## config.mk

```make
export PLATFORM = ihp-sg13g2
export DESIGN_NAME = tx_port_arbiter
export DESIGN_NICKNAME = d
export VERILOG_FILES = /design/src/rtl/tx_port_arbiter_pkg.sv /design/src/rtl/tx_port_arbiter_rr_pick.sv /design/src/rtl/tx_port_arbiter.sv
export SDC_FILE = /design/constraint.sdc
export NUM_CORES = 1
export LEC_CHECK = 0
export ABC_AREA = 1
export BUFFER_PORTS_ARGS = -buffer_cell sg13g2_buf_2
export CELL_PAD_IN_SITES_DETAIL_PLACEMENT = 1
export CELL_PAD_IN_SITES_GLOBAL_PLACEMENT = 2
export CORE_ASPECT_RATIO = 1.1
export CORE_MARGIN = 18
export CORE_UTILIZATION = 31
export DETAILED_ROUTE_END_ITERATION = 12
export PLACE_DENSITY = 0.9
export SYNTH_ARGS = -nofsm -noshare
export SYNTH_HDL_FRONTEND = slang
export SYNTH_SLANG_ARGS = --single-unit
```

## constraint.sdc

```tcl
create_clock -name clk -period 2.1 [get_ports clk]
set_clock_uncertainty 0.05 [all_clocks]
set_input_delay 0.105 -clock clk [delete_from_list [all_inputs] [get_ports clk]]
set_output_delay 0.105 -clock clk [all_outputs]
set_load 0.005 [all_outputs]
```

## src/rtl/tx_port_arbiter_pkg.sv

```systemverilog
// Shared definitions for the router output-port arbitration logic.
// Holds the default flit width, the router port count, symbolic port
// indices, the arbiter FSM state encoding and a wrap-around index helper.
package tx_port_arbiter_pkg;

  localparam int SIZE_DEF = 8;
  localparam int N_PORTS  = 5;

  // Router port indices
  localparam int PORT_LOCAL = 0;
  localparam int PORT_NORTH = 1;
  localparam int PORT_EAST  = 2;
  localparam int PORT_SOUTH = 3;
  localparam int PORT_WEST  = 4;

  typedef enum logic {
    IDLE     = 1'b0,
    WAIT_ACK = 1'b1
  } arb_state_e;

  // Next index after idx in a ring of n entries
  function automatic int next_index(input int idx, input int n);
    return (idx == n - 1) ? 0 : idx + 1;
  endfunction

endpackage

```

## src/rtl/tx_port_arbiter_rr_pick.sv

```systemverilog
// Combinational round-robin picker.
// Scans pending starting at ptr, wrapping from N_REQ-1 back to 0, and
// returns the first pending index.
// Ports:
//   pending  in  N_REQ  request-pending flags
//   ptr      in  GW     highest-priority index (must be < N_REQ)
//   any      out 1      at least one request pending
//   idx      out GW     selected index (0 when nothing pending)
module rr_pick
  import tx_port_arbiter_pkg::*;
#(
  parameter int N_REQ = N_PORTS,
  parameter int GW    = 3
) (
  input  logic [N_REQ-1:0] pending,
  input  logic [GW-1:0]    ptr,
  output logic             any,
  output logic [GW-1:0]    idx
);

  localparam logic [GW:0] NR = (GW+1)'(N_REQ);

  // Walk from the farthest offset down to offset 0 so the candidate
  // closest to ptr overwrites any earlier match.
  always_comb begin
    logic [GW:0] cand;
    cand = '0;
    any  = 1'b0;
    idx  = '0;
    for (int k = N_REQ - 1; k >= 0; k--) begin
      cand = {1'b0, ptr} + (GW+1)'(k);
      if (cand >= NR) cand = cand - NR;
      if (pending[cand[GW-1:0]]) begin
        any = 1'b1;
        idx = cand[GW-1:0];
      end
    end
  end

endmodule

```

## src/rtl/tx_port_arbiter.sv

```systemverilog
// Round-robin arbiter sharing one 2-phase transceiver channel between
// N_REQ 2-phase requesters. A requester posts a transfer by toggling its
// in_req bit; the winner's data is driven on out_data with an out_req
// toggle, and once the (synchronised) out_ack toggle matches, the
// requester's in_ack bit is toggled back.
// Ports:
//   clk, reset  clock / asynchronous active-high reset
//   in_req      per-requester request toggles
//   in_data     requester i data at [SIZE*i +: SIZE]
//   in_ack      per-requester ack toggles
//   out_req     request toggle toward the transceiver
//   out_ack     ack toggle from the transceiver (may be asynchronous)
//   out_data    data for the transceiver, held until ack
//   busy        transfer outstanding
//   grant       requester being served (valid when busy)
//   proto_err   sticky: transceiver ack toggled while idle
module tx_port_arbiter
  import tx_port_arbiter_pkg::*;
#(
  parameter int SIZE        = SIZE_DEF,
  parameter int N_REQ       = N_PORTS,
  parameter int GW          = 3,
  parameter int SYNC_STAGES = 2
) (
  input  logic                  clk,
  input  logic                  reset,
  input  logic [N_REQ-1:0]      in_req,
  input  logic [N_REQ*SIZE-1:0] in_data,
  output logic [N_REQ-1:0]      in_ack,
  output logic                  out_req,
  input  logic                  out_ack,
  output logic [SIZE-1:0]       out_data,
  output logic                  busy,
  output logic [GW-1:0]         grant,
  output logic                  proto_err
);

  arb_state_e             state;
  logic [GW-1:0]          rr_ptr;
  logic [SYNC_STAGES-1:0] ack_pipe;
  logic                   ack_sync;
  logic                   ack_prev;
  logic [N_REQ-1:0]       pending;
  logic                   pick_any;
  logic [GW-1:0]          pick_idx;

  assign pending  = in_req ^ in_ack;
  assign ack_sync = ack_pipe[SYNC_STAGES-1];

  rr_pick #(
    .N_REQ (N_REQ),
    .GW    (GW)
  ) u_rr_pick (
    .pending (pending),
    .ptr     (rr_ptr),
    .any     (pick_any),
    .idx     (pick_idx)
  );

  always_ff @(posedge clk or posedge reset) begin
    if (reset) begin
      state     <= IDLE;
      rr_ptr    <= '0;
      ack_pipe  <= '0;
      ack_prev  <= 1'b0;
      in_ack    <= '0;
      out_req   <= 1'b0;
      out_data  <= '0;
      busy      <= 1'b0;
      grant     <= '0;
      proto_err <= 1'b0;
    end else begin
      // out_ack synchroniser; ack_prev tracks its output for change detection
      ack_pipe[0] <= out_ack;
      for (int i = 1; i < SYNC_STAGES; i++) ack_pipe[i] <= ack_pipe[i-1];
      ack_prev <= ack_sync;

      case (state)
        IDLE: begin
          // The transceiver has nothing to acknowledge while idle
          if (ack_sync != ack_prev) proto_err <= 1'b1;
          if (pick_any) begin
            out_data <= in_data[int'(pick_idx)*SIZE +: SIZE];
            out_req  <= ~out_req;
            grant    <= pick_idx;
            busy     <= 1'b1;
            state    <= WAIT_ACK;
          end
        end
        WAIT_ACK: begin
          if (ack_sync == out_req) begin
            in_ack[grant] <= ~in_ack[grant];
            busy          <= 1'b0;
            rr_ptr        <= GW'(next_index(int'(grant), N_REQ));
            state         <= IDLE;
          end
        end
        default: state <= IDLE;
      endcase
    end
  end

endmodule

```

==> Yosys cells after proc, flatten, opt, wreduce, memory -nomap -nowiden <==
Index checks and enable logic that the tools add are counted.
{ "totals": {"regBits": 26, "in_bits": 48, "out_inout_bits": 19, "wordCells": 84} }
{ "op_classes": {"n_eq_ne": 5, "n_bitwise": 4, "n_addsub": 10, "n_lt_le_gt_ge": 12, "n_reduce_logical": 5, "shifts": 1, "muxes": 37} }
{ "op_table": {"columns": ["operator", "count"], "rows": [
  ["$shiftx 40x7->8", 1],
  ["$mux 3", 11],
  ["$lt 3x4->1 const B", 6],
  ["$bmux 1 s3", 6],
  ["$ge 4x3->1 const B", 4],
  ["$mux 1", 16],
  ["$sub 3x3->3 const B", 5],
  ["$add 3x2->4 const B", 2],
  ["$reduce_and 2->1", 4],
  ["$bwmux 5", 1],
  ["$xor 5x5->5", 1],
  ["$add 3x1->4 const B", 1],
  ["$add 3x3->4 const B", 1],
  ["$pmux 1 s2", 2],
  ["$add 3x1->3 const B", 1],
  ["$demux 1 s3", 1],
  ["$eq 3x3->1 const B", 1],
  ["$ge 3x1->1 const B", 1],
  ["$ge 3x3->1 const B", 1],
  ["$not 1->1", 3],
  ["$ne 2x1->1 const B", 1],
  ["$ne 2x2->1 const B", 1],
  ["$eq 1x1->1", 1],
  ["$logic_and 1x1->1", 1],
  ["$ne 1x1->1", 1]
]} }

==> Longest topological paths before layout <==
Gate-level depths: netlist (run 1).
{ "logic_depth": {"word_depth": 12, "depth_mapped": 20, "mapped_depth_nobuf": 18} }

==> Modules after synthesis <==
A second synthesis (run 1) with hierarchy kept.
{ "unflattened": {"cells_unflattened": 299, "area_unflattened_um2": 3755.8} }
{ "modules_own_cells": {"columns": ["mod", "cells_per_inst", "area_per_inst_um2", "instances", "seq_area_each_um2"], "rows": [
  ["tx_port_arbiter", 189, 2712.5, 1, 1273.7],
  ["rr_pick", 110, 1043.3, 1, 0.0]
]} }

==> Least setup slack after synthesis (run 1) <==
Ideal clock, no wire load.
{ "synth_timing": {"path_kind": "reg2reg", "from": "register rr_ptr[0]", "to": "register out_data[1]", "period_less_slack_ns": 1.604, "required_ns": 1.933, "path_stages_with_launch": 19, "n_path_buf": 1, "setup_time_ns": 0.117, "t_arrival_ns": 1.437, "slack_ns": 0.496, "cell_sequence": "dfrbpq_1 -> xnor2_1 -> nand2_2 -> nand2_2 -> nand2_1 -> nand2_2 -> nand2_2 -> nand2_2 -> nand2_2 -> a21oi_1 -> nand2_1 -> nand2_2 -> nand2_2 -> nand2_2 -> buf_8 -> nand2_2 -> nand3_1 -> nand3_1 -> nand2_1"} }
{ "synth_between": {"elab_chain_len": 11, "elab_cells_between_ends": 41, "classes_between": "add/sub (9); order compare (5); shift (1); mux (25); reduce/logical (1)"} }
{ "synth_lines": {"columns": ["element", "line_no", "source"], "rows": [
  ["start: declaration", "tx_port_arbiter.sv:39", "logic [GW-1:0] rr_ptr;"],
  ["start signal: assignment", "tx_port_arbiter.sv:94", "rr_ptr <= GW'(next_index(int'(grant), N_REQ));"],
  ["$add 3x3->4", "tx_port_arbiter_rr_pick.sv:31", "cand = {1'b0, ptr} + (GW+1)'(k);"],
  ["$ge 4x3->1 or $sub 3x3->3 (tied branches)", "tx_port_arbiter_rr_pick.sv:32", "if (cand >= NR) cand = cand - NR;"],
  ["$mux 3", "tx_port_arbiter_rr_pick.sv:32", null],
  ["$bmux 1 s3", "tx_port_arbiter_rr_pick.sv:33", "if (pending[cand[GW-1:0]]) begin"],
  ["$mux 1 (implied by the code)", "tx_port_arbiter_rr_pick.sv:33", null],
  ["$mux 3 or $mux 1 (tied branches) (5 in a row)", "tx_port_arbiter_rr_pick.sv:33", null],
  ["$shiftx 40x7->8 or $reduce_and 2->1 (tied branches)", null, null],
  ["end signal: assignment", "tx_port_arbiter.sv:83", "out_data <= in_data[int'(pick_idx)*SIZE +: SIZE];"],
  ["end: declaration", "tx_port_arbiter.sv:32", "output logic [SIZE-1:0] out_data,"]
]} }
Several ways; a longest one is shown, not always the timed one. The select of a mux whose other input is x is not followed.
A chain may end at the register's enable or synchronous reset.

==> Final worst setup path (run 1) <==
{ "layout_timing": {"from": "register rr_ptr[2]", "to": "register out_data[4]"} }
The elaborated chain is that of the path after synthesis.

==> results of run 1 <==
==> state kept, by name, summed over array words and instances (netlist names) <==
name and flops:
ack_prev 1, busy 1, proto_err 1, grant 3, state 1, out_data 8
ack_pipe 2, in_ack 5, out_req 1, rr_ptr 3
==> metal layers <==
| layer | global-route usage (%) | part of all wire, % | vias up |
|---|---|---|---|
| Metal1 | - | - | 1151 |
| Metal2 | 17.5 | 54 | 989 |
| Metal3 | 10.1 | 45 | 18 |
| Metal4 | 0 | 1.0 | 0 |
| Metal5 | 0 | 0 | - |
==> what timing repair did <==
| action | in CTS | in global routing |
|---|---|---|
| setup buffers | 0 | 7 |
| pin swaps | 0 | 2 |
| hold buffers | 1 | 0 |
| endpoints found under the hold margin | 1 | 0 |
| setup endpoints to repair | 5 | 9 |
| resized for setup | 1 | 10 |
==> layout by cell type, fill, tap and decap left out, drive strengths merged <==
cell	n
a21o	4
a21oi	27
and2	2
buf	100
dfrbpq	26
dlygate4sd3	1
inv	22
nand2	85
nand2b	3
nand3	55
nand3b	3
nand4	2
nor2	14
nor2b	8
nor3	8
o21ai	8
xnor2	7
xor2	2
==> worst max-delay path by stage <==
stage	start	end	slack, ns	depth (start not counted)
floorplan	rr_ptr[0]	out_data[1]	0.50	18
global placement	rr_ptr[2]	out_data[2]	0.07	18
detailed placement	rr_ptr[2]	out_data[6]	-0.008	18
CTS	rr_ptr[2]	out_data[6]	0.03	18
global route	rr_ptr[2]	out_data[6]	-0.01	18
finish	rr_ptr[2]	out_data[4]	0.15	15
==> layout make-up <==
class / count / area, µm²
Clock buffer: 5 / 72.6
Inverter: 20 / 120
Clock inverter: 2 / 10.9
Multi-Input combinational cell: 228 / 2100
Sequential cell: 26 / 1280
Fill cell: 872 / 6740
Timing Repair Buffer: 96 / 836
==> per-stage QoR <==
| step | utilization (%) | cell area, µm² | hold slack [ns] |
|---|---|---|---|
| after detailed placement | 37.9 | 4230 | 0.135 |
| after global routing | 39.6 | 4410 | 0.0415 |
| after CTS | 38.8 | 4330 | 0.0489 |
| after global placement | 37.9 | 4230 | 0.135 |
| after floorplan | - | 3560 | 0.0872 |
| final | 39.6 | 4410 | 0.0585 |
==> worst min-delay path: cells and delay by family <==
kind / cells / cell delay [ns]
AO/OA/AOI/OAI: 1 / 0.06
buffers and inverters: 1 / 0.05
AND/OR/NAND/NOR: 1 / 0.03
==> kinds of logic after synthesis <==
kind of cell / after synthesis / synth area share (%)
buffers and inverters: 27 / 5.87
AND/OR/NAND/NOR: 180 / 43.8
XOR/XNOR: 9 / 3.67
AO/OA/AOI/OAI: 39 / 10.8
flip-flops: 26 / 35.8
==> summary.txt, run 1 <==
Outcome
  • Run status: completed

Setup path
  • Arr. time, crit path: roughly 2 ns
  • Delay-heaviest family, CP: simple AND/OR/NAND/NOR gates
  • Worst setup SP type: register
  • Worst Path Buf+Inv: 4
  • Critical Path, Cell by Cell: buf_2, nand2_1, nand2_2, nor2_1, o21ai_1, nand3_1, buf_1, nor2_2, nand2_1, nand2_2, inv_2, and2_1, buf_2, a21oi_1, nand2_1
  • Worst EP required: about 2.1 ns
  • Critical path class: register to register
  • CP max FO: 7
  • CP endpoint kind: register
  • R2R cell count: 15
  • Worst stage delay on the critical path: 0.24 ns
  • Most used cell, CP: nand2_1
  • FF-to-FF Start: rr_ptr[2]
  • Crit-path slowest cell: dfrbpq_2
  • RR Endpoint: out_data[4]
  • Flop2flop setup slack: between 0.15 and 0.2 ns

Global route
  • Vias in the first global route: ~2,300
  • First-pass GRT wire length: approximately 15,000 µm
  • Largest net degree at the start of global routing: 9
  • Total track usage: between 6 and 7%
  • GRT Residual Overflow: 0
  • Initial antenna violation count: 0

Synth
  • Mapped Area: 3560 µm²
  • Sequential element share of the synthesized area: between 30% and 40%
  • Syn nets: 329
  • #FFs+latches synth: 26
  • Synth top area share: between 30% and 40%
  • Post-Syn Instances: 281
  • Leading post-synthesis cells by cell area: dfrbpq_1 36%, nand3_1 14%, nand2_1 13%
  • Synth Warn #: 1
  • Largest area contributor in the netlist: dfrbpq_1
  • Unique masters post-synth: 24
  • Ys flop type: dfrbpq_1
  • Top-count cell post-synth: nand2_1
  • Top cells by count, synth: 63 x nand2_1, 55 x nand3_1, 26 x dfrbpq_1
  • Syn_area_per_cell: around 13 µm²

Clock tree
  • CTS clk-pin slew, worst paths: roughly 0.05 ns
  • Clk root buf: buf_4
  • CTS Buffer Depth: 2
  • CTS tree: done
  • Clock Sinks: 26
  • Worst-skew pair later-pin latency: ~0.2 ns
  • CTS Buf Count: 5
  • Max H-tree Level: 2

Run
  • Max-cap violations: 0

STA
  • Min cycle time layout: 1.95 ns
  • Final setup viols: 0
  • Final hold vios: 0
  • Fin worst setup slack: 0.151 ns
  • Slew margin rel.: between 80% and 90%
  • Setup TNS: 0 ns
  • Final period util: between 90% and 100%
  • Slew Limit Fails: 0
  • Worst-Margin Slew: roughly 0.29 ns
  • Pins over their fanout limit: 0
  • Max Fclk: 0.513 GHz

Routing
  • DR iter-0 viols: 151
  • Final wirelength: 10000 µm
  • Wirelength per Cell: about 27 µm
  • Metal3 WL post-DR: 4490 µm
  • Routed Metal2 length: 5410 µm
  • Wire length on Metal4: about 100 µm
  • Number of vias per cell: approximately 5.7
  • DRC: 0
  • Antenna violation net count after detailed routing: 0
  • DRT Pass-1 Iters: 4
  • Vias: about 2,200

Die
  • Chip Height: 148 µm
  • Io pins: 67
  • Die width: 138 µm
  • Full die area: around 20,000 µm²
  • Core footprint: roughly 11,000 µm²
  • Tap cell count: 0
  • Cell Rows: 29
  • Initial Util: 31.9%

Min path
  • Worst hold path depth: 3
  • Worst Hold End: out_data[2]
  • Min-delay src: in_data[34]
  • Worst min path class: input port to register

Cells and area
  • Area Overhead vs Synth: 24.1%
  • Ant. Diodes: 0
  • Nets: approximately 430
  • Fraction of layout cells with a size suffix above 1: 30.8%
  • Final cell count without fillers: around 380

Place
  • Gpl congestion: just over 0.6
  • Dpl ws: -0.00800 ns
  • DP Wirelength: slightly above 8000 µm
  • IO buf count: 66
  • Inst Count DP: 362
Power of run 1 is left out: the tool's default activity adds up to more than one toggle a clock period on the data nets, which glitch-free logic cannot reach.
==> run 2: changes to the inputs <==
- CORE_UTILIZATION: 31 -> 34
- GPL_ROUTABILITY_DRIVEN: default -> 1
- PLACE_DENSITY: 0.9 -> 0.95
- clock period: 2.1 -> 2.38 ns (I/O delays scaled with it)
==> summary.txt, run 2 (synthesized netlist as in run 1, its figures left out) <==
Outcome
  • Run status: completed (unchanged)

Routing
  • Final wirelength: 9550 µm (was 10000 µm)
  • DR iter-0 viols: 180 (was 151)
  • Antenna violation net count after detailed routing: 0 (unchanged)
  • DRC: 0 (unchanged)
  • Vias: 2,108 (was 2,158)
  • Wirelength per Cell: 26.2 µm (was 26.5 µm)
  • Number of vias per cell: 5.79 (was 5.72)
  • DRT Pass-1 Iters: 4 (unchanged)

STA
  • Final setup viols: 0 (unchanged)
  • Slew margin rel.: 87.4% (was 88.3%)
  • Max Fclk: 0.472 GHz (was 0.513 GHz)
  • Setup TNS: 0 ns (unchanged)
  • RSZ-0062 raised after global routing: false
  • Worst-Margin Slew: 0.316 ns (was 0.294 ns)
  • Min cycle time layout: 2.12 ns (was 1.95 ns)
  • Pins over their fanout limit: 0 (unchanged)
  • Final period util: 89.0% (was 92.8%)
  • Final hold vios: 0 (unchanged)
  • Slew Limit Fails: 0 (unchanged)

Place
  • IO buf count: 66 (unchanged)
  • Inst Count DP: 356 (was 362)
  • DP Wirelength: 7930 µm (was 8300 µm)
  • Gpl congestion: 0.565 (was 0.605)

Global route
  • Initial antenna violation count: 0 (unchanged)
  • Total track usage: 7.12% (was 6.65%)
  • Vias in the first global route: 2,305 (was 2,309)
  • GRT Residual Overflow: 0 (unchanged)
  • First-pass GRT wire length: 15,000 µm (was 15,500 µm)
  • Largest net degree at the start of global routing: 9 (unchanged)

Cells and area
  • Biggest regs: out_data x8, in_ack x5 (unchanged)
  • Final cell count without fillers: 364 (was 377)
  • Area Overhead vs Synth: 20.5% (was 24.1%)
  • Max reg flops: 8 (unchanged)
  • Fraction of layout cells with a size suffix above 1: 28.8% (was 30.8%)
  • Most common cell after layout, fill and taps aside: buf_2 (unchanged)
  • Layout Utilization: 41.8% (was 39.6%)
  • Commonest non-fill, non-tap cells in the layout: 68 x buf_2, 63 x nand2_1, 55 x nand3_1 (was 72 x buf_2, 60 x nand2_1, 55 x nand3_1)
  • Biggest register: out_data (unchanged)
  • Nets: 412 (was 425)
  • Ant. Diodes: 0 (unchanged)

Clock tree
  • Clk root buf: buf_4 (unchanged)
  • Max H-tree Level: 2 (unchanged)
  • CTS Buffer Depth: 2 (unchanged)
  • CTS clk-pin slew, worst paths: 0.05 ns (about the same)
  • Worst-skew pair later-pin latency: 0.20 ns (about the same)
  • Setup bufs post-CTS: 0 (unchanged)
  • Clock Sinks: 26 (unchanged)
  • CTS tree: done (unchanged)
  • CTS Buf Count: 5 (unchanged)

Die
  • Cell Rows: 28 (was 29)
  • Die width: 134 µm (was 138 µm)
  • Full die area: 19,100 µm² (was 20,500 µm²)
  • Io pins: 67 (unchanged)
  • Initial Util: 34.7% (was 31.9%)
  • Tap cell count: 0 (unchanged)
  • Core footprint: 10,300 µm² (was 11,200 µm²)
  • Chip Height: 143 µm (was 148 µm)

Setup path
  • Worst EP required: 2.41 ns (was 2.13 ns)
  • Critical path class: register to register (unchanged)
  • Worst setup SP type: register (unchanged)
  • Arr. time, crit path: 2.15 ns (was 1.98 ns)
  • CP max FO: 8 (was 7)
  • CP endpoint kind: register (unchanged)

Min path
  • Worst min path class: input port to register (unchanged)

Run
  • Max-cap violations: 0 (unchanged)
[run 2: cell types whose count changed in the layout (fill, tap and decap cells not counted), sizes merged]
cell / delta
buf: -13
[run 2: cell type report]
class | count | area (µm²)
Inverter | 20 | 120
Timing Repair Buffer | 83 | 735
Clock buffer | 5 | 72.6
Clock inverter | 2 | 10.9
Fill cell | 791 | 5980
Sequential cell | 26 | 1270
Multi-Input combinational cell | 228 | 2070
[run 2: routing by layer]
layer | up-vias | track usage, % | wire length [µm]
Metal5 | - | 0 | 0
Metal4 | 0 | 0 | 144
Metal3 | 32 | 11.1 | 4340
Metal2 | 952 | 18.3 | 5070
Metal1 | 1124 | - | -
[run 2: final timing paths]
check,from,end,slack (ns),cells after the start
max reg2reg,rr_ptr[2],out_data[5],0.26,20
min,in_data[36],out_data[4],0.07,3
max,rr_ptr[2],out_data[5],0.26,20
max in group asynchronous,reset,out_data[0],1.76,3
min in group asynchronous,reset,busy,0.20,2
min reg2reg,ack_pipe[0],ack_pipe[1],0.15,0
[run 2: what timing repair did]
action                     in CTS  in global routing
gates resized for setup         0                  2
setup endpoints to repair       0                  7
hold buffers                    1                  0
hold endpoints to repair        1                  0
[run 2: per-stage QoR]
step | setup WS (ns) | hold WS, ns | instance area, µm²
after floorplan | 0.776 | 0.101 | 3560
after global placement | 0.185 | 0.134 | 4180
after CTS | 0.164 | 0.0655 | 4280
final | 0.261 | 0.0730 | 4290
after detailed placement | 0.188 | 0.143 | 4180
after global routing | 0.00430 | 0.0616 | 4290
[run 2: worst max-delay path, stage by stage (launching register included)]
cell      delay, ns
dfrbpq_1       0.21
buf_2          0.15
inv_4          0.04
nand2_2        0.06
nand2_1        0.13
nand2_1        0.09
nand2_1        0.06
nand3b_1       0.08
nand2_1        0.07
nand2_1        0.06
nand2b_1       0.12
a21oi_1        0.09
nand2_1        0.07
nand2_2        0.04
nand2_2        0.08
nand2_2        0.08
buf_1          0.22
nand2_2        0.08
nand3_1        0.05
nand3_1        0.11
nand2_1        0.05
Power of run 2 is left out for the same reason.
==> run 3: changes to the inputs <==
--- a/config.mk
+++ b/config.mk
@@ -7,3 +7,2 @@
 export LEC_CHECK = 0
-export ABC_AREA = 1
 export BUFFER_PORTS_ARGS = -buffer_cell sg13g2_buf_2
@@ -13,5 +12,4 @@
 export CORE_MARGIN = 18
-export CORE_UTILIZATION = 34
+export CORE_UTILIZATION = 36
 export DETAILED_ROUTE_END_ITERATION = 12
-export GPL_ROUTABILITY_DRIVEN = 1
 export PLACE_DENSITY = 0.95
--- a/constraint.sdc
+++ b/constraint.sdc
@@ -4,2 +4,2 @@
 set_output_delay 0.119 -clock clk [all_outputs]
-set_load 0.005 [all_outputs]
+set_load 0.1 [all_outputs]
==> summary.txt, run 3 <==
Synth
  • #FFs+latches synth: 26 (unchanged)
  • Ys flop type: dfrbpq_1 (unchanged)
  • Top-count cell post-synth: dfrbpq_1 (was nand2_1)
  • Syn_area_per_cell: 15.8 µm² (was 12.7 µm²)
  • Leading post-synthesis cells by cell area: dfrbpq_1 35%, mux2_1 12%, nand3_1 5.0% (was dfrbpq_1 36%, nand3_1 14%, nand2_1 13%)
  • Mapped Area: 3650 µm² (was 3560 µm²)
  • Post-Syn Instances: 231 (was 281)
  • Unique masters post-synth: 31 (was 24)
  • Synth top area share: 34.9% (was 35.8%)
  • Syn nets: 279 (was 329)
  • Largest area contributor in the netlist: dfrbpq_1 (unchanged)
  • Sequential element share of the synthesized area: 34.9% (was 35.8%)
  • Top cells by count, synth: 26 x dfrbpq_1, 24 x mux2_1, 24 x nand2_1 (was 63 x nand2_1, 55 x nand3_1, 26 x dfrbpq_1)
  • Synth Warn #: 1 (unchanged)

Clock tree
  • CTS Buf Count: 5 (unchanged)
  • Worst-skew pair later-pin latency: 0.19 ns (was 0.20 ns)
  • CTS clk-pin slew, worst paths: 0.05 ns (about the same)
  • Clk root buf: buf_4 (unchanged)
  • Max H-tree Level: 2 (unchanged)
  • CTS Buffer Depth: 2 (unchanged)
  • Setup bufs post-CTS: 0 (unchanged)
  • Clock Sinks: 26 (unchanged)
  • CTS tree: done (unchanged)

STA
  • Final period util: 89.8% (was 89.0%)
  • Final setup viols: 0 (unchanged)
  • RSZ-0062 raised after global routing: false (unchanged)
  • Slew margin rel.: 86.3% (was 87.4%)
  • Max Fclk: 0.468 GHz (was 0.472 GHz)
  • Setup TNS: 0 ns (unchanged)
  • Worst-Margin Slew: 0.344 ns (was 0.316 ns)
  • Pins over their fanout limit: 0 (unchanged)
  • Min cycle time layout: 2.14 ns (was 2.12 ns)
  • Fin worst setup slack: 0.242 ns (was 0.261 ns)
  • Final hold vios: 0 (unchanged)
  • Slew Limit Fails: 0 (unchanged)

Die
  • Tap cell count: 0 (unchanged)
  • Full die area: 18,700 µm² (was 19,100 µm²)
  • Cell Rows: 27 (was 28)
  • Io pins: 67 (unchanged)
  • Chip Height: 142 µm (was 143 µm)
  • Initial Util: 37.5% (was 34.7%)
  • Core footprint: 9750 µm² (was 10,300 µm²)
  • Die width: 132 µm (was 134 µm)

Setup path
  • Worst setup SP type: register (unchanged)
  • Critical path class: register to register (unchanged)
  • Arr. time, crit path: 2.16 ns (was 2.15 ns)
  • CP endpoint kind: register (unchanged)
  • Worst EP required: 2.40 ns (was 2.41 ns)
  • R2R cell count: 12 (was 20)
  • Flop2flop setup slack: 0.24 ns (was 0.26 ns)
  • CP max FO: 8 (unchanged)

Global route
  • Largest net degree at the start of global routing: 9 (unchanged)
  • Total track usage: 7.05% (was 7.12%)
  • Initial antenna violation count: 0 (unchanged)
  • First-pass GRT wire length: 14,800 µm (was 15,000 µm)
  • Vias in the first global route: 2,172 (was 2,305)
  • GRT Residual Overflow: 0 (unchanged)

Cells and area
  • Number of fill cells in the layout: 714 (was 791)
  • Fraction of layout cells with a size suffix above 1: 24.7% (was 28.8%)
  • Biggest regs: out_data x8, in_ack x5 (unchanged)
  • Most common cell after layout, fill and taps aside: buf_2 (unchanged)
  • Ant. Diodes: 0 (unchanged)
  • Nets: 364 (was 412)
  • Max reg flops: 8 (unchanged)
  • Sequential Area: 1270 µm² (unchanged)
  • Area Overhead vs Synth: 18.6% (was 20.5%)
  • Multi-input gate area: 2150 µm² (was 2070 µm²)
  • Commonest non-fill, non-tap cells in the layout: 69 x buf_2, 26 x dfrbpq_1, 24 x nand2_1, 24 x mux2_1 (was 68 x buf_2, 63 x nand2_1, 55 x nand3_1)
  • Biggest register: out_data (unchanged)

Routing
  • DRT Pass-1 Iters: 4 (unchanged)
  • DRC: 0 (unchanged)
  • Wirelength per Cell: 29.7 µm (was 26.2 µm)
  • Number of vias per cell: 6.37 (was 5.79)
  • Final wirelength: 9380 µm (was 9550 µm)
  • Antenna violation net count after detailed routing: 0 (unchanged)
  • Vias: 2,014 (was 2,108)
  • DR iter-0 viols: 145 (was 180)

Run
  • Max-cap violations: 0 (unchanged)

Place
  • Dpl ws: 0.197 ns (was 0.188 ns)
  • Gpl congestion: 0.594 (was 0.565)
  • IO buf count: 66 (unchanged)
  • DP Wirelength: 7860 µm (was 7930 µm)

Min path
  • Worst hold path depth: 3 (unchanged)
  • Worst min path class: input port to register (unchanged)

Outcome
  • Run status: completed (unchanged)
-- run 3: changes by cell type after synthesis, moves of 11 or more --
cell,change
nand2_1,-39
nand3_1,-35
mux2_1,+24
nand2_2,-22
a21oi_1,-14
a22oi_1,+13
inv_1,-11
-- run 3: stage by stage --
stage / std cells / hold slack [ns] / instance area [µm²] / utilization [%]
after floorplan: 231 / 0.101 / 3650 / -
after global placement: 308 / 0.137 / 4230 / 43.4
after detailed placement: 308 / 0.138 / 4230 / 43.4
after CTS: 316 / 0.0556 / 4330 / 44.4
after global routing: 316 / 0.0557 / 4330 / 44.4
final: 316 / 0.0624 / 4330 / 44.4
-- run 3: critical path: stages (launching register included) --
cell,delay (ns)
dfrbpq_1,0.22
buf_1,0.14
nand2b_1,0.16
nor2_1,0.10
a221oi_1,0.22
nand4_1,0.20
buf_1,0.14
nor4_2,0.22
or3_1,0.15
a21oi_2,0.04
buf_1,0.17
a22oi_1,0.11
nand3_1,0.09
-- run 3: per-layer routing --
layer | wire [µm] | GRT usage [%]
Metal4 | 251 | 0
Metal5 | 0 | 0
Metal2 | 5160 | 19.5
Metal3 | 3970 | 10.0
-- run 3: logic make-up after synthesis --
group / after synthesis / share of synthesized area (%)
AO/OA/AOI/OAI: 47 / 13.6
flip-flops: 26 / 34.9
AND/OR/NAND/NOR: 98 / 24.0
XOR/XNOR: 15 / 5.96
multiplexers: 27 / 15.0
buffers and inverters: 18 / 6.46
-- run 3: what timing repair did --
item	in CTS	in global routing
hold buffers	1	0
hold endpoints to repair	1	0
endpoints found under the setup margin	0	6
gates resized for setup	0	1
-- run 3: final timing paths --
path                              from     endpoint
min in group asynchronous        reset    in_ack[3]
max in group asynchronous        reset     ack_prev
min                        in_data[37]  out_data[5]
max                          rr_ptr[0]  out_data[2]
min reg2reg                ack_pipe[0]  ack_pipe[1]
max reg2reg                  rr_ptr[0]  out_data[2]
-- run 3: layout make-up --
class | instances | share of cell area, %
clock buffers | 5 | 1.68
repair buffers | 91 | 18.5
clock inverters | 2 | 0.251
inverters | 5 | 0.628
multi-input cells | 187 | 49.5
flip-flops and latches | 26 | 29.4
Power of run 3 is left out for the same reason.
